--- src/rtl/ptp_up_reg_slave_if.sv ---
// Host register bus for the PTP clock block: one-cycle wr/rd strobes,
// byte address, write data and registered read data.
interface ptp_up_reg_slave_if;
  logic        wr_in;
  logic        rd_in;
  logic [7:0]  addr_in;
  logic [31:0] data_in;
  logic [31:0] data_out;

  modport master (
    output wr_in, rd_in, addr_in, data_in,
    input  data_out
  );

  modport slave (
    input  wr_in, rd_in, addr_in, data_in,
    output data_out
  );
endinterface

--- src/rtl/ptp_up_reg_slave.sv ---
// Register target for the PTP clock block: RTC staging and load strobes,
// time snapshot, and a timestamp FIFO drained by the host with a level IRQ.
module ptp_up_reg_slave #(
  parameter int unsigned FIFO_DEPTH = 4,
  parameter int unsigned FIFO_AW    = 2
) (
  input  logic                 clk,
  input  logic                 rst,
  ptp_up_reg_slave_if.slave    bus,
  input  logic [47:0]          time_sec_in,
  input  logic [31:0]          time_ns_in,
  output logic [47:0]          time_set_sec_out,
  output logic [31:0]          time_set_ns_out,
  output logic                 time_set_out,
  output logic [31:0]          period_out,
  output logic                 period_set_out,
  input  logic                 ts_valid_in,
  input  logic [47:0]          ts_sec_in,
  input  logic [31:0]          ts_ns_in,
  output logic                 irq_out
);

  // Word addresses (byte address bits [7:2])
  typedef enum logic [5:0] {
    REG_CTRL       = 6'h00,
    REG_STATUS     = 6'h01,
    REG_SET_SEC_H  = 6'h02,
    REG_SET_SEC_L  = 6'h03,
    REG_SET_NS     = 6'h04,
    REG_PERIOD     = 6'h05,
    REG_SNAP_SEC_H = 6'h06,
    REG_SNAP_SEC_L = 6'h07,
    REG_SNAP_NS    = 6'h08,
    REG_TS_SEC_H   = 6'h0A,
    REG_TS_SEC_L   = 6'h0B,
    REG_TS_NS      = 6'h0C
  } reg_addr_e;

  localparam logic [FIFO_AW:0] LVL_FULL = (FIFO_AW + 1)'(FIFO_DEPTH);

  logic [5:0]         word;
  logic               unused_addr_lsb;

  logic               irq_en_q;
  logic [47:0]        set_sec_q;
  logic [31:0]        set_ns_q;
  logic [31:0]        period_q;
  logic               time_set_q;
  logic               period_set_q;
  logic [47:0]        snap_sec_q;
  logic [31:0]        snap_ns_q;
  logic               ovf_q;
  logic               irq_q;
  logic [31:0]        data_out_q;
  logic [31:0]        rd_data_d;

  logic [47:0]        sec_mem_q [FIFO_DEPTH];
  logic [31:0]        ns_mem_q  [FIFO_DEPTH];
  logic [FIFO_AW-1:0] wr_ptr_q;
  logic [FIFO_AW-1:0] rd_ptr_q;
  logic [FIFO_AW:0]   level_q;

  logic               empty;
  logic               full;
  logic               wr_ctrl;
  logic               pop;
  logic               push;
  logic               overflow;
  logic               ovf_clr;
  logic [47:0]        head_sec;
  logic [31:0]        head_ns;

  assign word            = bus.addr_in[7:2];
  assign unused_addr_lsb = ^bus.addr_in[1:0];

  // FIFO status and access decode
  always_comb begin
    empty    = (level_q == '0);
    full     = (level_q == LVL_FULL);
    wr_ctrl  = bus.wr_in && (word == REG_CTRL);
    pop      = bus.rd_in && (word == REG_TS_NS) && !empty;
    // A pop in the same cycle frees a slot, so a push into a full FIFO is taken
    push     = ts_valid_in && (!full || pop);
    overflow = ts_valid_in && full && !pop;
    ovf_clr  = bus.wr_in && (word == REG_STATUS) && bus.data_in[10];
    head_sec = empty ? '0 : sec_mem_q[rd_ptr_q];
    head_ns  = empty ? '0 : ns_mem_q[rd_ptr_q];
  end

  // Read data mux, always from pre-write register state
  always_comb begin
    rd_data_d = '0;
    case (word)
      REG_CTRL:       rd_data_d = {27'd0, irq_en_q, 4'd0};
      REG_STATUS:     rd_data_d = {21'd0, ovf_q, full, empty, 8'(level_q)};
      REG_SET_SEC_H:  rd_data_d = {16'd0, set_sec_q[47:32]};
      REG_SET_SEC_L:  rd_data_d = set_sec_q[31:0];
      REG_SET_NS:     rd_data_d = set_ns_q;
      REG_PERIOD:     rd_data_d = period_q;
      REG_SNAP_SEC_H: rd_data_d = {16'd0, snap_sec_q[47:32]};
      REG_SNAP_SEC_L: rd_data_d = snap_sec_q[31:0];
      REG_SNAP_NS:    rd_data_d = snap_ns_q;
      REG_TS_SEC_H:   rd_data_d = {16'd0, head_sec[47:32]};
      REG_TS_SEC_L:   rd_data_d = head_sec[31:0];
      REG_TS_NS:      rd_data_d = head_ns;
      default:        rd_data_d = '0;
    endcase
  end

  // Control/staging registers, load strobes, snapshot, overflow flag, IRQ
  always_ff @(posedge clk or posedge rst) begin
    if (rst) begin
      irq_en_q     <= 1'b0;
      set_sec_q    <= '0;
      set_ns_q     <= '0;
      period_q     <= '0;
      time_set_q   <= 1'b0;
      period_set_q <= 1'b0;
      snap_sec_q   <= '0;
      snap_ns_q    <= '0;
      ovf_q        <= 1'b0;
      irq_q        <= 1'b0;
    end else begin
      time_set_q   <= wr_ctrl && bus.data_in[0];
      period_set_q <= wr_ctrl && bus.data_in[1];
      irq_q        <= irq_en_q && !empty;
      if (wr_ctrl) begin
        irq_en_q <= bus.data_in[4];
        if (bus.data_in[2]) begin
          snap_sec_q <= time_sec_in;
          snap_ns_q  <= time_ns_in;
        end
      end
      if (bus.wr_in) begin
        case (word)
          REG_SET_SEC_H: set_sec_q[47:32] <= bus.data_in[15:0];
          REG_SET_SEC_L: set_sec_q[31:0]  <= bus.data_in;
          REG_SET_NS:    set_ns_q         <= bus.data_in;
          REG_PERIOD:    period_q         <= bus.data_in;
          default: ;
        endcase
      end
      if (overflow)
        ovf_q <= 1'b1;
      else if (ovf_clr)
        ovf_q <= 1'b0;
    end
  end

  // Timestamp FIFO storage, pointers and level
  always_ff @(posedge clk or posedge rst) begin
    if (rst) begin
      for (int unsigned i = 0; i < FIFO_DEPTH; i++) begin
        sec_mem_q[i] <= '0;
        ns_mem_q[i]  <= '0;
      end
      wr_ptr_q <= '0;
      rd_ptr_q <= '0;
      level_q  <= '0;
    end else begin
      if (push) begin
        sec_mem_q[wr_ptr_q] <= ts_sec_in;
        ns_mem_q[wr_ptr_q]  <= ts_ns_in;
        wr_ptr_q            <= wr_ptr_q + 1'b1;
      end
      if (pop)
        rd_ptr_q <= rd_ptr_q + 1'b1;
      if (push && !pop)
        level_q <= level_q + 1'b1;
      else if (pop && !push)
        level_q <= level_q - 1'b1;
    end
  end

  // Registered read data, held until the next read
  always_ff @(posedge clk or posedge rst) begin
    if (rst)
      data_out_q <= '0;
    else if (bus.rd_in)
      data_out_q <= rd_data_d;
  end

  assign bus.data_out      = data_out_q;
  assign time_set_sec_out  = set_sec_q;
  assign time_set_ns_out   = set_ns_q;
  assign time_set_out      = time_set_q;
  assign period_out        = period_q;
  assign period_set_out    = period_set_q;
  assign irq_out           = irq_q;

endmodule

--- src/flat_wrapper.sv ---
// flat-port wrapper written by rule: the top's interface ports become plain ports
module ptp_up_reg_slave_flat 
#(
  parameter int unsigned FIFO_DEPTH = 4,
  parameter int unsigned FIFO_AW    = 2
)
  (clk, rst, time_sec_in, time_ns_in, time_set_sec_out, time_set_ns_out, time_set_out, period_out, period_set_out, ts_valid_in, ts_sec_in, ts_ns_in, irq_out, bus_wr_in, bus_rd_in, bus_addr_in, bus_data_in, bus_data_out);
  ptp_up_reg_slave_if bus_i ();
  input  logic clk;
  input  logic rst;
  input  logic [47:0] time_sec_in;
  input  logic [31:0] time_ns_in;
  output logic [47:0] time_set_sec_out;
  output logic [31:0] time_set_ns_out;
  output logic time_set_out;
  output logic [31:0] period_out;
  output logic period_set_out;
  input  logic ts_valid_in;
  input  logic [47:0] ts_sec_in;
  input  logic [31:0] ts_ns_in;
  output logic irq_out;
  input wire logic [$bits(bus_i.wr_in)-1:0] bus_wr_in;
  input wire logic [$bits(bus_i.rd_in)-1:0] bus_rd_in;
  input wire logic [$bits(bus_i.addr_in)-1:0] bus_addr_in;
  input wire logic [$bits(bus_i.data_in)-1:0] bus_data_in;
  output wire logic [$bits(bus_i.data_out)-1:0] bus_data_out;
  assign bus_i.wr_in = bus_wr_in;
  assign bus_i.rd_in = bus_rd_in;
  assign bus_i.addr_in = bus_addr_in;
  assign bus_i.data_in = bus_data_in;
  assign bus_data_out = bus_i.data_out;
  ptp_up_reg_slave #(.FIFO_DEPTH(FIFO_DEPTH), .FIFO_AW(FIFO_AW)) u_core (.clk(clk), .rst(rst), .bus(bus_i), .time_sec_in(time_sec_in), .time_ns_in(time_ns_in), .time_set_sec_out(time_set_sec_out), .time_set_ns_out(time_set_ns_out), .time_set_out(time_set_out), .period_out(period_out), .period_set_out(period_set_out), .ts_valid_in(ts_valid_in), .ts_sec_in(ts_sec_in), .ts_ns_in(ts_ns_in), .irq_out(irq_out));
endmodule
--- config.mk ---
export PLATFORM = asap7
export DESIGN_NAME = ptp_up_reg_slave_flat
export DESIGN_NICKNAME = d
export VERILOG_FILES = /design/src/rtl/ptp_up_reg_slave_if.sv /design/src/rtl/ptp_up_reg_slave.sv /design/src/flat_wrapper.sv
export SDC_FILE = /design/constraint.sdc
export NUM_CORES = 1
export LEC_CHECK = 0
export ABC_AREA = 1
export BUFFER_PORTS_ARGS = -buffer_cell BUFx4_ASAP7_75t_R
export CORE_AREA = 1 1 44.2 44.4
export CORNER = BC
export CTS_BUF_LIST = BUFx4_ASAP7_75t_R BUFx8_ASAP7_75t_R
export CTS_CLUSTER_DIAMETER = 8
export CTS_CLUSTER_SIZE = 20
export DETAILED_ROUTE_END_ITERATION = 10
export DIE_AREA = 0 0 45.2 45.4
export GPL_ROUTABILITY_DRIVEN = 0
export GPL_TIMING_DRIVEN = 0
export PLACE_DENSITY = 0.41
export REMOVE_ABC_BUFFERS = 1
export SLEW_MARGIN = 25
export SYNTH_ARGS = -nofsm -noshare
export SYNTH_HDL_FRONTEND = slang
export SYNTH_SLANG_ARGS = --single-unit
--- constraint.sdc ---
# times in ps, capacitances in fF
create_clock -name clk -period 3510 [get_ports clk]
set_clock_uncertainty 20 [all_clocks]
set_input_delay 702 -clock clk [delete_from_list [all_inputs] [get_ports clk]]
set_output_delay 702 -clock clk [all_outputs]
set_load 5 [all_outputs]
[Word level (Yosys, flattened, before mapping)]
Index checks and enable logic that the tools add are counted.
Operators by class
  $add $sub $neg: 4
  $lt $le $gt $ge: 3
  equality and inequality tests: 12
  muxes and demuxes: 19
  bitwise gates (word level): 2
  reductions and logical operators: 28
Operators by type and width (count)
  case mux 32 bit (12 select lines): 1
  bitwise mux 192 bit: 1
  2-to-1 mux 48 bit: 4
  bitwise mux 128 bit: 1
  2-to-1 mux 32 bit: 4
  binary-select mux 48 bit (select 2 bit): 1
  demux 48 bit (select 2 bit): 1
  binary-select mux 32 bit (select 2 bit): 1
  demux 32 bit (select 2 bit): 1
  == test 6 x 3 -> 1 bit, second input constant: 4
  == test 6 x 4 -> 1 bit, second input constant: 4
  logical AND 1 bit: 14
  == test 6 x 2 -> 1 bit, second input constant: 2
  AND reduction 2 bit: 5
  == test 6 x 1 -> 1 bit, second input constant: 1
  >= comparator 3 bit, second input constant: 2
  logical NOT 6 bit: 1
  2-to-1 mux 3 bit: 2
  inverter 2 -> 3 bit: 2
  adder 2 x 1 -> 2 bit, second input constant: 2
  logical NOT 1 bit: 4
  nonzero test 2 bit: 2
  adder 3 x 1 -> 3 bit, second input constant: 1
  == test 3 bit, second input constant: 1
  other kinds (5): 6
Storage, ports and cells
  register bits after elaboration: 556
  input bits: 205
  output and inout bits: 147
  logic and storage cells: 91

[Logic depth before layout (Yosys ltp)]
Gate-level depths: netlist of run 1.
  depth after elaboration: 9
  depth in mapped cells: 11
  mapped depth without buffers: 9

[Least setup slack after synthesis of run 1]
No wires, ideal clock.
  kind: in2reg
  start: in bus_addr_in[3]
  end: reg u_core.ns_mem_q[0] (netlist name)
  setup time: 15.3 ps
  data arrival time: 902.3 ps
  data required time: 3474.7 ps
  slack: 2572.4 ps
  cell stages on the path: 11
  path through: BUFx2 -> NOR2x1 -> NAND2x2 -> NOR2x1 -> NAND2x1 -> NAND2x1 -> NAND2x2 -> BUFx2 -> BUFx2 -> OAI21x1 -> OAI21x1
Between the ends
  longest elaborated chain between the ends: 5
RTL lines
  start, declared: RTL line flat_wrapper.sv:24  | input wire logic [$bits(bus_i.addr_in)-1:0] bus_addr_in;
  == test 6 x 4 -> 1 bit: RTL line ptp_up_reg_slave.sv:81  | pop = bus.rd_in && (word == REG_TS_NS) && !empty;
  logical AND 1 bit (2 in series): RTL line ptp_up_reg_slave.sv:81
  logical OR 1 bit: RTL line ptp_up_reg_slave.sv:83  | push = ts_valid_in && (!full || pop);
  logical AND 1 bit: RTL line ptp_up_reg_slave.sv:83
  end signal, assigned by index: RTL line ptp_up_reg_slave.sv:163  | ns_mem_q[wr_ptr_q] <= ts_ns_in;
  end, declared: RTL line ptp_up_reg_slave.sv:58  | logic [31:0] ns_mem_q [FIFO_DEPTH];
No other way between the ends.
A chain may end at the register's enable or synchronous reset.

[Worst setup path in the final report of run 1]
  start: in bus_rd_in
  end: reg u_core.sec_mem_q[37] (netlist name)
Between the ends
  longest elaborated chain between the ends: 4
RTL lines
  start, declared: RTL line flat_wrapper.sv:23  | input wire logic [$bits(bus_i.rd_in)-1:0] bus_rd_in;
  logical AND 1 bit (2 in series): RTL line ptp_up_reg_slave.sv:81
  logical OR 1 bit: RTL line ptp_up_reg_slave.sv:83
  logical AND 1 bit: RTL line ptp_up_reg_slave.sv:83
  end signal, assigned by index: RTL line ptp_up_reg_slave.sv:162  | sec_mem_q[wr_ptr_q] <= ts_sec_in;
  end, declared: RTL line ptp_up_reg_slave.sv:57  | logic [47:0] sec_mem_q [FIFO_DEPTH];
No other way between the ends.

==> flow_summary_export.csv, run 1 <==
group,metric,value,unit
route,via_count,33720,
worst_setup_path,critPathMostFrequentCell,"BUFx16f",
clock_tree,post-cts-setup-buffer-count,0,
route,routedLengthm2,6304,µm
grt,grt_overflow_total,0,
placement,numPlacedInstances,4622,
worst_setup_path,worst_path_dominant_cell_family,"buffers and inverters",
floorplan,floorplan.initialDensity,24.86,%
sta,final.min_clock_period,1158,ps
clock_tree,postCtsResizedCells,0,
final_layout,filler_cell_count,8848,
worst_setup_path,crit_path_start_kind,"input port",
synth,ys_seq_area_share,45.49,%
worst_setup_path,critical_path_buf_inv_count,7,
floorplan,std_cell_rows,160,
worst_setup_path,worst-path-max-fanout,45,
sta,timing_hold_violations_final,0,
power_and_ir_drop,pwr_density_cell,1997,nW/µm²
min_path,min_path_type,"flip-flop to flip-flop",
sta,report.final.slew_viol_count,0,
placement,post-dp-hpwl,10540,µm
floorplan,dieArea,2052,µm²
floorplan,fp.coreArea,1864,µm²
worst_setup_path,critical-path-slowest-cell,"INVx1",
synth,yosysWarnings,1,
clock_tree,cts_tree,"done",
power_and_ir_drop,power_leakage,292.4,nW
grt,first_global_vias,30240,
clock_tree,path_clk_slew,13,ps
synth,post_synth_inst_count,3414,
clock_tree,cts_max_path_buffers,3,
synth,postSynthRegisterBits,556,
status,status,"finished clean",
route,drt-wirelength-per-cell,3.146,µm
floorplan,die-height,45.40,µm
grt,groute.usage.overall,8.721,%
sta,min_period_over_period,32.98,%
worst_setup_path,endpoint_kind,"flip-flop",
final_layout,num-nets-final,4512,
worst_setup_path,crit_path_cell_trace,"BUFx4 -> OAI21x1 -> INVx1 -> NAND2x1 -> NAND2x1 -> NAND2x2 -> BUFx16f -> INVx3 -> NAND2x2 -> BUFx12 -> BUFx16f -> BUFx16f -> OAI21x1",
grt,grt_start_max_net_pins,46,
synth,synth.avg_cell_area,0.1357,µm²
worst_setup_path,worst_stage_delay_on_the_critical_path,85,ps
sta,fin_hold_ws,22.07,ps
worst_setup_path,critical_path_class,"input port to flip-flop",
worst_setup_path,worst-endpoint-arrival,1205,ps
final_layout,areaGrowthSynthToFinish,25.53,%
route,firstDrtPassIters,4,
floorplan,fp.dieW,45.20,µm
clock_tree,clk_latency,77,ps
clock_tree,clock_tree.htree_level_count,3,
sta,setup-violations-final,0,
sta,rsz0062_at_grt,"false",
sta,fmaxAchievable,863.8,MHz
final_layout,layoutNonFillerInstCount,4773,
worst_setup_path,worst_ep_required_time,3557,ps
floorplan,ioPinCount,352,
placement,port_buffers,349,
route,wl_m3,7172,µm
clock_tree,cts_root_buf,"BUFx8",
route,wl_m4,927,µm
synth,synthesis.area,463.3,µm²
sta,slew_at_the_pin_closest_to_its_max_slew_limit,222.7,ps
final_layout,proportion_of_layout_cells_with_a_drive_suffix_above_1,16.47,%
route,remaining_drc_errors,0,
route,count_of_nets_left_with_antenna_violations_after_detail_routing,0,
run,timing.max_cap.violations,0,
sta,setup-tns-final,0,ps
worst_setup_path,r2r_slack,3000,ps
power_and_ir_drop,ir_worst_vdd,0.6465,mV
sta,maxSlewHeadroom,30.41,%
clock_tree,cts.hold.buffers_added,0,
final_layout,antennaDiodeCount,0,
synth,synth.distinct_cells,23,
route,postRouteWirelength,15020,µm
route,detail_route.vias_per_cell,7.065,
grt,global_route_wire_length_before_repair,21120,µm
route,detailedRoute.firstIterationViolations,484,
clock_tree,cts_made_buffers,82,
clock_tree,clock_sink_count,556,
[path summary, 6_finish.rpt]
kind                                                from                                   to  cells past startpoint
max reg2reg                u_core.level_q[2]$_DFFE_PP0P_     u_core.sec_mem_q[37]$_DFFE_PP0P_                     13
max in group asynchronous                            rst  u_core.bus.data_out[18]$_DFFE_PP0P_                      7
min in group asynchronous                            rst     u_core.snap_sec_q[1]$_DFFE_PP0P_                      2
min                        u_core.level_q[1]$_DFFE_PP0P_        u_core.level_q[1]$_DFFE_PP0P_                      1
min reg2reg                u_core.level_q[1]$_DFFE_PP0P_        u_core.level_q[1]$_DFFE_PP0P_                      1
max                                            bus_rd_in     u_core.sec_mem_q[37]$_DFFE_PP0P_                     13
[power by group]
| group | switching (mW) | leakage [nW] | total, mW | internal, mW |
|---|---|---|---|---|
| combinational | 0.336 | 211 | 0.546 | 0.209 |
| sequential | 0.0433 | 63.1 | 0.366 | 0.322 |
| clock | 0.120 | 18.4 | 0.250 | 0.131 |
[routing by layer]
metal / share of wire [%] / up-vias / track usage [%]
M4: 6.2 / 374 / 2.163
M1: - / 12030 / -
M2: 42 / 19970 / 20.83
M3: 48 / 1349 / 17.42
M7: 0 / - / 0
M6: 0 / 0 / 0
M5: 4.1 / 2 / 2.252
[cells by family (layout without fill, tap and decap cells)]
group	count (synthesis)	count (layout)	synth area share, %
XOR/XNOR	6	6	0.2077
AO/OA/AOI/OAI	1271	1271	30.27
buffers and inverters	889	1292	9.843
other	1	556	0.009440
flip-flops	556	556	45.49
AND/OR/NAND/NOR	691	691	14.19
[cell usage after synthesis]
library cell / number / area (µm²)
NAND3x1: 23 / 3.689
AND3x1: 1 / 0.08748
AOI211x1: 10 / 1.750
TIEHIx1: 1 / 0.04374
AOI21x1: 140 / 16.33
AO21x1: 321 / 28.08
INVx1: 663 / 29.00
DFFASRHQNx1: 556 / 210.8
NAND2x1: 254 / 22.22
NOR2x2: 1 / 0.1458
BUFx4: 1 / 0.1021
OAI22x1: 5 / 0.7290
AOI22x1: 29 / 4.228
NAND2x2: 7 / 1.021
BUFx2: 217 / 15.82
OA21x2: 16 / 1.633
AND2x2: 40 / 3.499
NOR2x1: 322 / 28.17
NOR3x1: 43 / 6.896
BUFx3: 7 / 0.6124
OAI21x1: 750 / 87.48
INVx3: 1 / 0.07290
XOR2x2: 6 / 0.9623
[cell usage in the layout, fill, tap and decap left out, types with 14 or more instances in the layout]
master	n
AO21x1	321
BUFx16f	91
INVx1	656
NOR2x1	315
AOI22x1	29
BUFx10	18
BUFx8	92
BUFx4	351
DFFASRHQNx1	556
TIEHIx1	556
NAND3x1	22
NAND2x1	248
OAI21x1	750
OA21x2	16
AOI21x1	140
NOR3x1	43
AND2x2	40
INVx3	14
[per-stage QoR]
step	worst slack (ps)	area (µm²)	utilization, %	total power, mW
floorplan	1717	471.1	-	0.8484
global placement	1156	518.4	27.81	1.010
detailed placement	2285	556.1	29.84	0.9224
CTS	2372	581.3	31.19	1.174
global route	2339	581.6	31.20	1.210
finish	2352	581.6	31.20	1.162
[sequential cells by signal, summed over array words and instances, names as in the netlist, 2 cells and up]
register                 flops
u_core.snap_ns_q            32
u_core.level_q               3
u_core.ns_mem_q            128
u_core.period_out           32
u_core.rd_ptr_q              2
u_core.time_set_sec_out     48
u_core.bus.data_out         32
u_core.wr_ptr_q              2
u_core.sec_mem_q           192
u_core.time_set_ns_out      32
u_core.snap_sec_q           48
[cell type report]
class,instances,area [µm²],area share [%]
Tap cell,401,11.69,2.010
Sequential cell,556,210.8,36.24
Tie cell,556,24.32,4.181
Clock inverter,55,8.923,1.534
Clock buffer,94,16.30,2.803
Timing Repair Buffer,479,72.54,12.47
Inverter,664,29.28,5.034
Multi-Input combinational cell,1968,207.8,35.73
Note: power is estimated with default switching activity, not from simulation.
==> inputs of run 2 (changes only) <==
PLACE_DENSITY = 0.43   (was 0.41)
clock period = 1050 ps   (was 3510 ps; I/O delays follow)
==> run 2 against run 1 <==
  * Combinational power grew to 3.3 times the previous value
  * Hold slack lost 0.42 ps
  * Register-to-register slack lost 2500 ps
  * Sequential power grew to 3.3 times the previous value
  * Worst setup slack lost 2000 ps
  * Routed wire length shrank 1.4%
  * Global-route usage shrank 0.16 points
  * Flip-flop and latch count is the same
  * First-iteration DRC count shrank 6.6%
  * Critical path depth grew 1
  * Via count shrank 1.3%
  * Clock power grew to 3.2 times the previous value
  * Critical path type unchanged
  * Critical endpoint is now u_core.sec_mem_q[146]$_DFFE_PP0P_
  * Largest power group unchanged
==> flow_summary_export.csv, run 2 (same netlist as run 1, synthesis figures left out) <==
group,metric,value,unit
route,drt-wirelength-per-cell,3.100,µm
final_layout,filler_cell_count,8834,
final_layout,regArea,210.8,µm²
clock_tree,clk_latency,79,ps
placement,port_buffers,349,
route,detailedRoute.firstIterationViolations,452,
run,timing.max_cap.violations,0,
floorplan,ioPinCount,352,
final_layout,final_core_utilization,31.18,%
floorplan,fp.coreArea,1864,µm²
sta,report.final.slew_viol_count,0,
floorplan,fp.dieW,45.20,µm
sta,rsz0062_at_grt,"false",
route,firstDrtPassIters,4,
worst_setup_path,worst-path-max-fanout,21,
clock_tree,clock_tree.htree_level_count,3,
worst_setup_path,endpoint_kind,"flip-flop",
floorplan,floorplan.initialDensity,24.86,%
placement,post-dp-hpwl,10510,µm
route,remaining_drc_errors,0,
route,wl_m4,1006,µm
clock_tree,clock_sink_count,556,
sta,fmaxAchievable,1509,MHz
clock_tree,cts_root_buf,"BUFx8",
worst_setup_path,crit_path_start_kind,"input port",
floorplan,die-height,45.40,µm
floorplan,std_cell_rows,160,
placement,pre_cts_ws,303.9,ps
final_layout,max_flop_register,"u_core.sec_mem_q",
floorplan,dieArea,2052,µm²
clock_tree,postCtsResizedCells,0,
grt,groute.usage.overall,8.558,%
worst_setup_path,crit_path_start,"bus_rd_in",
sta,slew_at_the_pin_closest_to_its_max_slew_limit,226.4,ps
grt,global_route_wire_length_before_repair,20840,µm
final_layout,largest_register_ff_count,192,
sta,final.min_clock_period,662.7,ps
worst_setup_path,critical_path_class,"input port to flip-flop",
sta,layout_setup_ws,387.3,ps
final_layout,biggestRegsByFlops,"u_core.sec_mem_q x192, u_core.ns_mem_q x128",
worst_setup_path,depth_of_the_most_critical_reg_to_reg_path,13,
final_layout,final_common_cell,"OAI21x1",
route,routedLengthm2,6145,µm
final_layout,leading_cell_types_in_the_layout_fill_and_taps_excluded,"OAI21x1 (750), INVx1 (656), DFFASRHQNx1 (556), TIEHIx1 (556), BUFx4 (351)",
sta,min_period_over_period,63.11,%
power_and_ir_drop,pwr_density_cell,6627,nW/µm²
grt,first_global_vias,29780,
power_and_ir_drop,ir_worst_vdd,2.070,mV
worst_setup_path,r2r_slack,535,ps
worst_setup_path,worst_ep_required_time,1096,ps
final_layout,antennaDiodeCount,0,
worst_setup_path,critical_register_to_register_path_startpoint,"u_core.level_q[1]$_DFFE_PP0P_",
worst_setup_path,critPathCapture,"u_core.sec_mem_q[146]$_DFFE_PP0P_",
clock_tree,cts_max_path_buffers,3,
min_path,min_path_type,"flip-flop to flip-flop",
route,detail_route.vias_per_cell,6.973,
power_and_ir_drop,power_leakage,291.3,nW
clock_tree,post-cts-setup-buffer-count,0,
final_layout,proportion_of_layout_cells_with_a_drive_suffix_above_1,16.48,%
route,via_count,33290,
clock_tree,path_clk_slew,13,ps
route,wl_m3,7025,µm
final_layout,areaGrowthSynthToFinish,25.42,%
sta,timing_hold_violations_final,0,
worst_setup_path,reg2reg_to,"u_core.sec_mem_q[146]$_DFFE_PP0P_",
worst_setup_path,worst-endpoint-arrival,709,ps
sta,setup-violations-final,0,
status,status,"finished clean",
route,count_of_nets_left_with_antenna_violations_after_detail_routing,0,
grt,grt_overflow_total,0,
final_layout,footprint_of_the_multi_input_gates,207.8,µm²
sta,maxSlewHeadroom,29.25,%
clock_tree,cts_made_buffers,78,
clock_tree,cts_tree,"done",
route,postRouteWirelength,14800,µm
final_layout,num-nets-final,4513,
clock_tree,cts.hold.buffers_added,0,
grt,grt_start_max_net_pins,46,
-- run 2: per-stage QoR --
step	instances	setup TNS [ps]	hold WS [ps]	instance area, µm²	power, mW
2_1_floorplan	3744	-167573	19.50	471.1	2.835
3_3_place_gp	4494	-548155	21.33	518.4	3.362
3_5_place_dp	4625	0	22.00	556.0	3.080
4_1_cts	4771	0	22.17	580.1	3.887
5_1_grt	4775	0	23.29	581.1	4.010
6_report	4775	0	21.65	581.1	3.851
-- run 2: per-layer routing --
| layer | vias up | global-route usage [%] | part of all wire [%] |
|---|---|---|---|
| M7 | - | 0 | 0 |
| M6 | 0 | 0 | 0 |
| M5 | 0 | 2.343 | 4.2 |
| M4 | 387 | 2.348 | 6.8 |
| M3 | 1318 | 16.88 | 47 |
| M2 | 19560 | 20.37 | 42 |
| M1 | 12030 | - | - |
-- run 2: worst max-delay path, cell delays in order --
cell     delay, ps
BUFx4           21
BUFx16f         19
OAI21x1         20
INVx1           82
NAND2x1         55
NAND2x1         21
NAND2x2         49
BUFx16f         30
INVx3           16
NAND2x2         40
BUFx16f         30
BUFx16f         18
BUFx16f         20
OAI21x1          9
-- run 2: area by class of cell --
type | count | share of cell area (%)
Clock inverter | 61 | 1.611
Sequential cell | 556 | 36.27
Tap cell | 401 | 2.012
Clock buffer | 85 | 2.534
Inverter | 664 | 5.038
Timing Repair Buffer | 484 | 12.60
Tie cell | 556 | 4.185
Multi-Input combinational cell | 1968 | 35.75
-- run 2: how the worst min path moves through the flow --
stage | endpoint | slack, ps | start | cells past startpoint
floorplan | u_core.level_q[1]$_DFFE_PP0P_ | 19 | u_core.level_q[1]$_DFFE_PP0P_ | 1
detailed placement | u_core.level_q[1]$_DFFE_PP0P_ | 22 | u_core.level_q[1]$_DFFE_PP0P_ | 1
CTS | u_core.level_q[1]$_DFFE_PP0P_ | 22 | u_core.level_q[1]$_DFFE_PP0P_ | 1
finish | u_core.level_q[1]$_DFFE_PP0P_ | 22 | u_core.level_q[1]$_DFFE_PP0P_ | 1
global placement | u_core.level_q[1]$_DFFE_PP0P_ | 21 | u_core.level_q[1]$_DFFE_PP0P_ | 1
global route | u_core.level_q[1]$_DFFE_PP0P_ | 23 | u_core.level_q[1]$_DFFE_PP0P_ | 1
-- run 2: where the power goes --
part | total [mW] | internal (mW) | switching, mW
logic | 1.82 | 0.704 | 1.12
registers | 1.22 | 1.08 | 0.146
clock network | 0.804 | 0.402 | 0.403
total | 3.85 | 2.18 | 1.67
==> inputs of run 3 (changes only) <==
ABC_AREA = 0   (was 1)
CORE_AREA = 1 1 41.7 41.9   (was 1 1 44.2 44.4)
DIE_AREA = 0 0 42.7 42.9   (was 0 0 45.2 45.4)
clock period = 560 ps   (was 1050 ps; I/O delays follow)
==> run 3 against run 2 <==
  * Flip-flop and latch count stayed put
  * Synthesized area is 11% lower
  * Global-route usage is 0.49 points lower
  * Worst setup slack worse by 320 ps
  * Sequential power is 110% higher
  * Routed wire length is 15% lower
  * Critical path type is now flip-flop to flip-flop
  * Critical endpoint is now u_core.sec_mem_q[77]$_DFFE_PP0P_
==> flow_summary_export.csv, run 3 <==
group,metric,value,unit
status,status,"finished clean",
route,count_of_nets_left_with_antenna_violations_after_detail_routing,0,
worst_setup_path,crit_path_cell_trace,"NAND3x1 -> AND5x2 -> OA211x2 -> NAND2x2 -> BUFx16f -> BUFx16f -> BUFx16f -> NAND2x1 -> OA21x2",
synth,synthDominantAreaCellType,"DFFASRHQNx1",
synth,post_synth_main_area_contributors,"DFFASRHQNx1 (51%), OA21x2 (14%), NAND2x1 (10%), AO21x1 (5.5%), OA211x2 (3.5%)",
synth,synth.distinct_cells,35,
final_layout,layoutNonFillerInstCount,4064,
placement,port_buffers,349,
synth,synth_top_area_share,51.15,%
synth,synthesis.area,412.1,µm²
clock_tree,cts_made_buffers,58,
final_layout,antennaDiodeCount,0,
sta,report.final.slew_viol_count,0,
grt,grt_overflow_total,0,
floorplan,std_cell_rows,151,
synth,synthFlopType,"DFFASRHQNx1",
worst_setup_path,worst-endpoint-arrival,535,ps
sta,timing_hold_violations_final,0,
placement,numPlacedInstances,3955,
route,firstDrtPassIters,4,
floorplan,fp.dieW,42.70,µm
sta,fmaxAchievable,2013,MHz
placement,post-dp-hpwl,8557,µm
worst_setup_path,critical_register_to_register_path_startpoint,"u_core.level_q[2]$_DFFE_PP0P_",
synth,synth.avg_cell_area,0.1473,µm²
sta,setup-violations-final,0,
sta,final.min_clock_period,496.8,ps
run,timing.max_cap.violations,0,
route,via_count,29360,
synth,post_synth_inst_count,2798,
sta,slew_at_the_pin_closest_to_its_max_slew_limit,198.4,ps
power_and_ir_drop,ir_worst_vdd,3.434,mV
worst_setup_path,crit_path_start_kind,"flip-flop",
grt,groute.usage.overall,8.063,%
route,drt-wirelength-per-cell,3.089,µm
route,remaining_drc_errors,0,
floorplan,die-height,42.90,µm
sta,min_period_over_period,88.71,%
synth,postSynth.asyncResetShare,100.0,%
floorplan,ioPinCount,352,
worst_setup_path,critPathMostFrequentCell,"BUFx16f",
sta,rsz0062_at_grt,"false",
clock_tree,post-cts-setup-buffer-count,0,
floorplan,fp.coreArea,1658,µm²
synth,netlist_top_cells_count,"OA21x2 (572), DFFASRHQNx1 (556), NAND2x1 (484), INVx1 (325), AO21x1 (259)",
final_layout,num-nets-final,3842,
min_path,min_path_type,"flip-flop to flip-flop",
final_layout,biggestRegsByFlops,"u_core.sec_mem_q x192, u_core.ns_mem_q x128",
route,detailedRoute.firstIterationViolations,515,
route,postRouteWirelength,12550,µm
clock_tree,clock_tree.htree_level_count,2,
worst_setup_path,critical-path-slowest-cell,"OA211x2",
synth,postSynthRegisterBits,556,
worst_setup_path,endpoint_kind,"flip-flop",
final_layout,proportion_of_layout_cells_with_a_drive_suffix_above_1,36.63,%
floorplan,floorplan.initialDensity,24.86,%
clock_tree,cts_tree,"done",
synth,ys_seq_area_share,51.15,%
worst_setup_path,worst-path-max-fanout,41,
sta,maxSlewHeadroom,38.01,%
clock_tree,clock_sink_count,556,
route,detail_route.vias_per_cell,7.225,
final_layout,final_common_cell,"OA21x2",
sta,fin_hold_ws,19.09,ps
clock_tree,postCtsResizedCells,0,
worst_setup_path,r2r_slack,63,ps
synth,most_common_cell_in_the_synthesized_netlist,"OA21x2",
min_path,worst_hold_path.num_cells,1,
power_and_ir_drop,pwr_density_cell,13270,nW/µm²
final_layout,largest_register_ff_count,192,
worst_setup_path,worst_ep_required_time,598,ps
clock_tree,clk_latency,75,ps
clock_tree,cts_root_buf,"BUFx8",
grt,global_route_wire_length_before_repair,17830,µm
power_and_ir_drop,power_leakage,290.2,nW
final_layout,areaGrowthSynthToFinish,23.74,%
final_layout,filler_cell_count,7809,
clock_tree,cts.hold.buffers_added,0,
grt,first_global_vias,26290,
clock_tree,path_clk_slew,15,ps
worst_setup_path,reg2reg_to,"u_core.sec_mem_q[77]$_DFFE_PP0P_",
synth,yosysWarnings,1,
worst_setup_path,depth_of_the_most_critical_reg_to_reg_path,9,
floorplan,dieArea,1832,µm²
min_path,timing.hold.worst.start,"u_core.bus.data_out[28]$_DFFE_PP0P_",
min_path,worstHoldEndpoint,"u_core.bus.data_out[28]$_DFFE_PP0P_",
final_layout,max_flop_register,"u_core.sec_mem_q",
clock_tree,cts_max_path_buffers,3,
worst_setup_path,worst_stage_delay_on_the_critical_path,81,ps
worst_setup_path,critical_path_class,"flip-flop to flip-flop",
final_layout,leading_cell_types_in_the_layout_fill_and_taps_excluded,"OA21x2 (572), DFFASRHQNx1 (556), TIEHIx1 (556), NAND2x1 (481), BUFx4 (354)",
grt,grt_start_max_net_pins,44,
-- run 3: where the power goes --
| group | total [mW] | leakage (nW) | switching [mW] | internal, mW |
|---|---|---|---|---|
| combinational | 2.98 | 208 | 1.33 | 1.65 |
| sequential | 2.53 | 69.2 | 0.328 | 2.20 |
| clock | 1.25 | 13.3 | 0.679 | 0.569 |
-- run 3: through the flow --
step	cell area, µm²	setup WS [ps]	power [mW]	setup TNS (ps)	util, %
CTS	509.9	67.61	6.824	0	30.76
finish	509.9	63.23	6.766	0	30.76
global route	509.9	42.57	7.022	0	30.76
floorplan	418.8	-643.4	5.136	-419012	-
detailed placement	491.0	7.451	5.571	0	29.62
global placement	465.4	-1134	5.710	-803169	28.08
-- run 3: area by class of cell --
type	instances	area (µm²)	area share, %
sequential	556	210.8	41.34
clock buffer	65	11.01	2.159
tap	378	11.02	2.162
multi-input combinational	1695	169.9	33.32
inverter	325	14.32	2.808
tie	556	24.32	4.770
timing repair buffer	445	60.67	11.90
clock inverter	44	7.859	1.541
-- run 3: worst max-delay path: cells and delay by family (launching register included) --
kind                   cells  cell delay [ps]
flip-flops                 1               62
buffers and inverters      3               78
AO/OA/AOI/OAI              2               98
AND/OR/NAND/NOR            4              179
-- run 3: worst max path at each step --
stage | from | endpoint | depth (start not counted)
2_1_floorplan | rst | u_core.bus.data_out[0]$_DFFE_PP0P_ | 1
3_3_place_gp | rst | u_core.ns_mem_q[57]$_DFFE_PP0P_ | 2
3_5_place_dp | bus_rd_in | u_core.sec_mem_q[77]$_DFFE_PP0P_ | 9
4_1_cts | u_core.level_q[2]$_DFFE_PP0P_ | u_core.sec_mem_q[77]$_DFFE_PP0P_ | 9
5_1_grt | u_core.level_q[2]$_DFFE_PP0P_ | u_core.sec_mem_q[77]$_DFFE_PP0P_ | 9
6_report | u_core.level_q[2]$_DFFE_PP0P_ | u_core.sec_mem_q[77]$_DFFE_PP0P_ | 9
-- run 3: cell families after synthesis --
kind of cell | share of synthesized area (%)
buffers and inverters | 7.706
AO/OA/AOI/OAI | 27.76
other | 0.01061
XOR/XNOR | 0.2725
AND/OR/NAND/NOR | 13.10
flip-flops | 51.15
-- run 3: layer usage --
| metal | track usage (%) | routed length (µm) | vias to the layer above |
|---|---|---|---|
| M2 | 19.23 | 5228 | 17330 |
| M6 | 0 | 0 | 0 |
| M5 | 2.886 | 699 | 10 |
| M1 | - | - | 10500 |
| M7 | 0 | 0 | - |
| M4 | 2.437 | 932 | 325 |
| M3 | 15.24 | 5692 | 1192 |
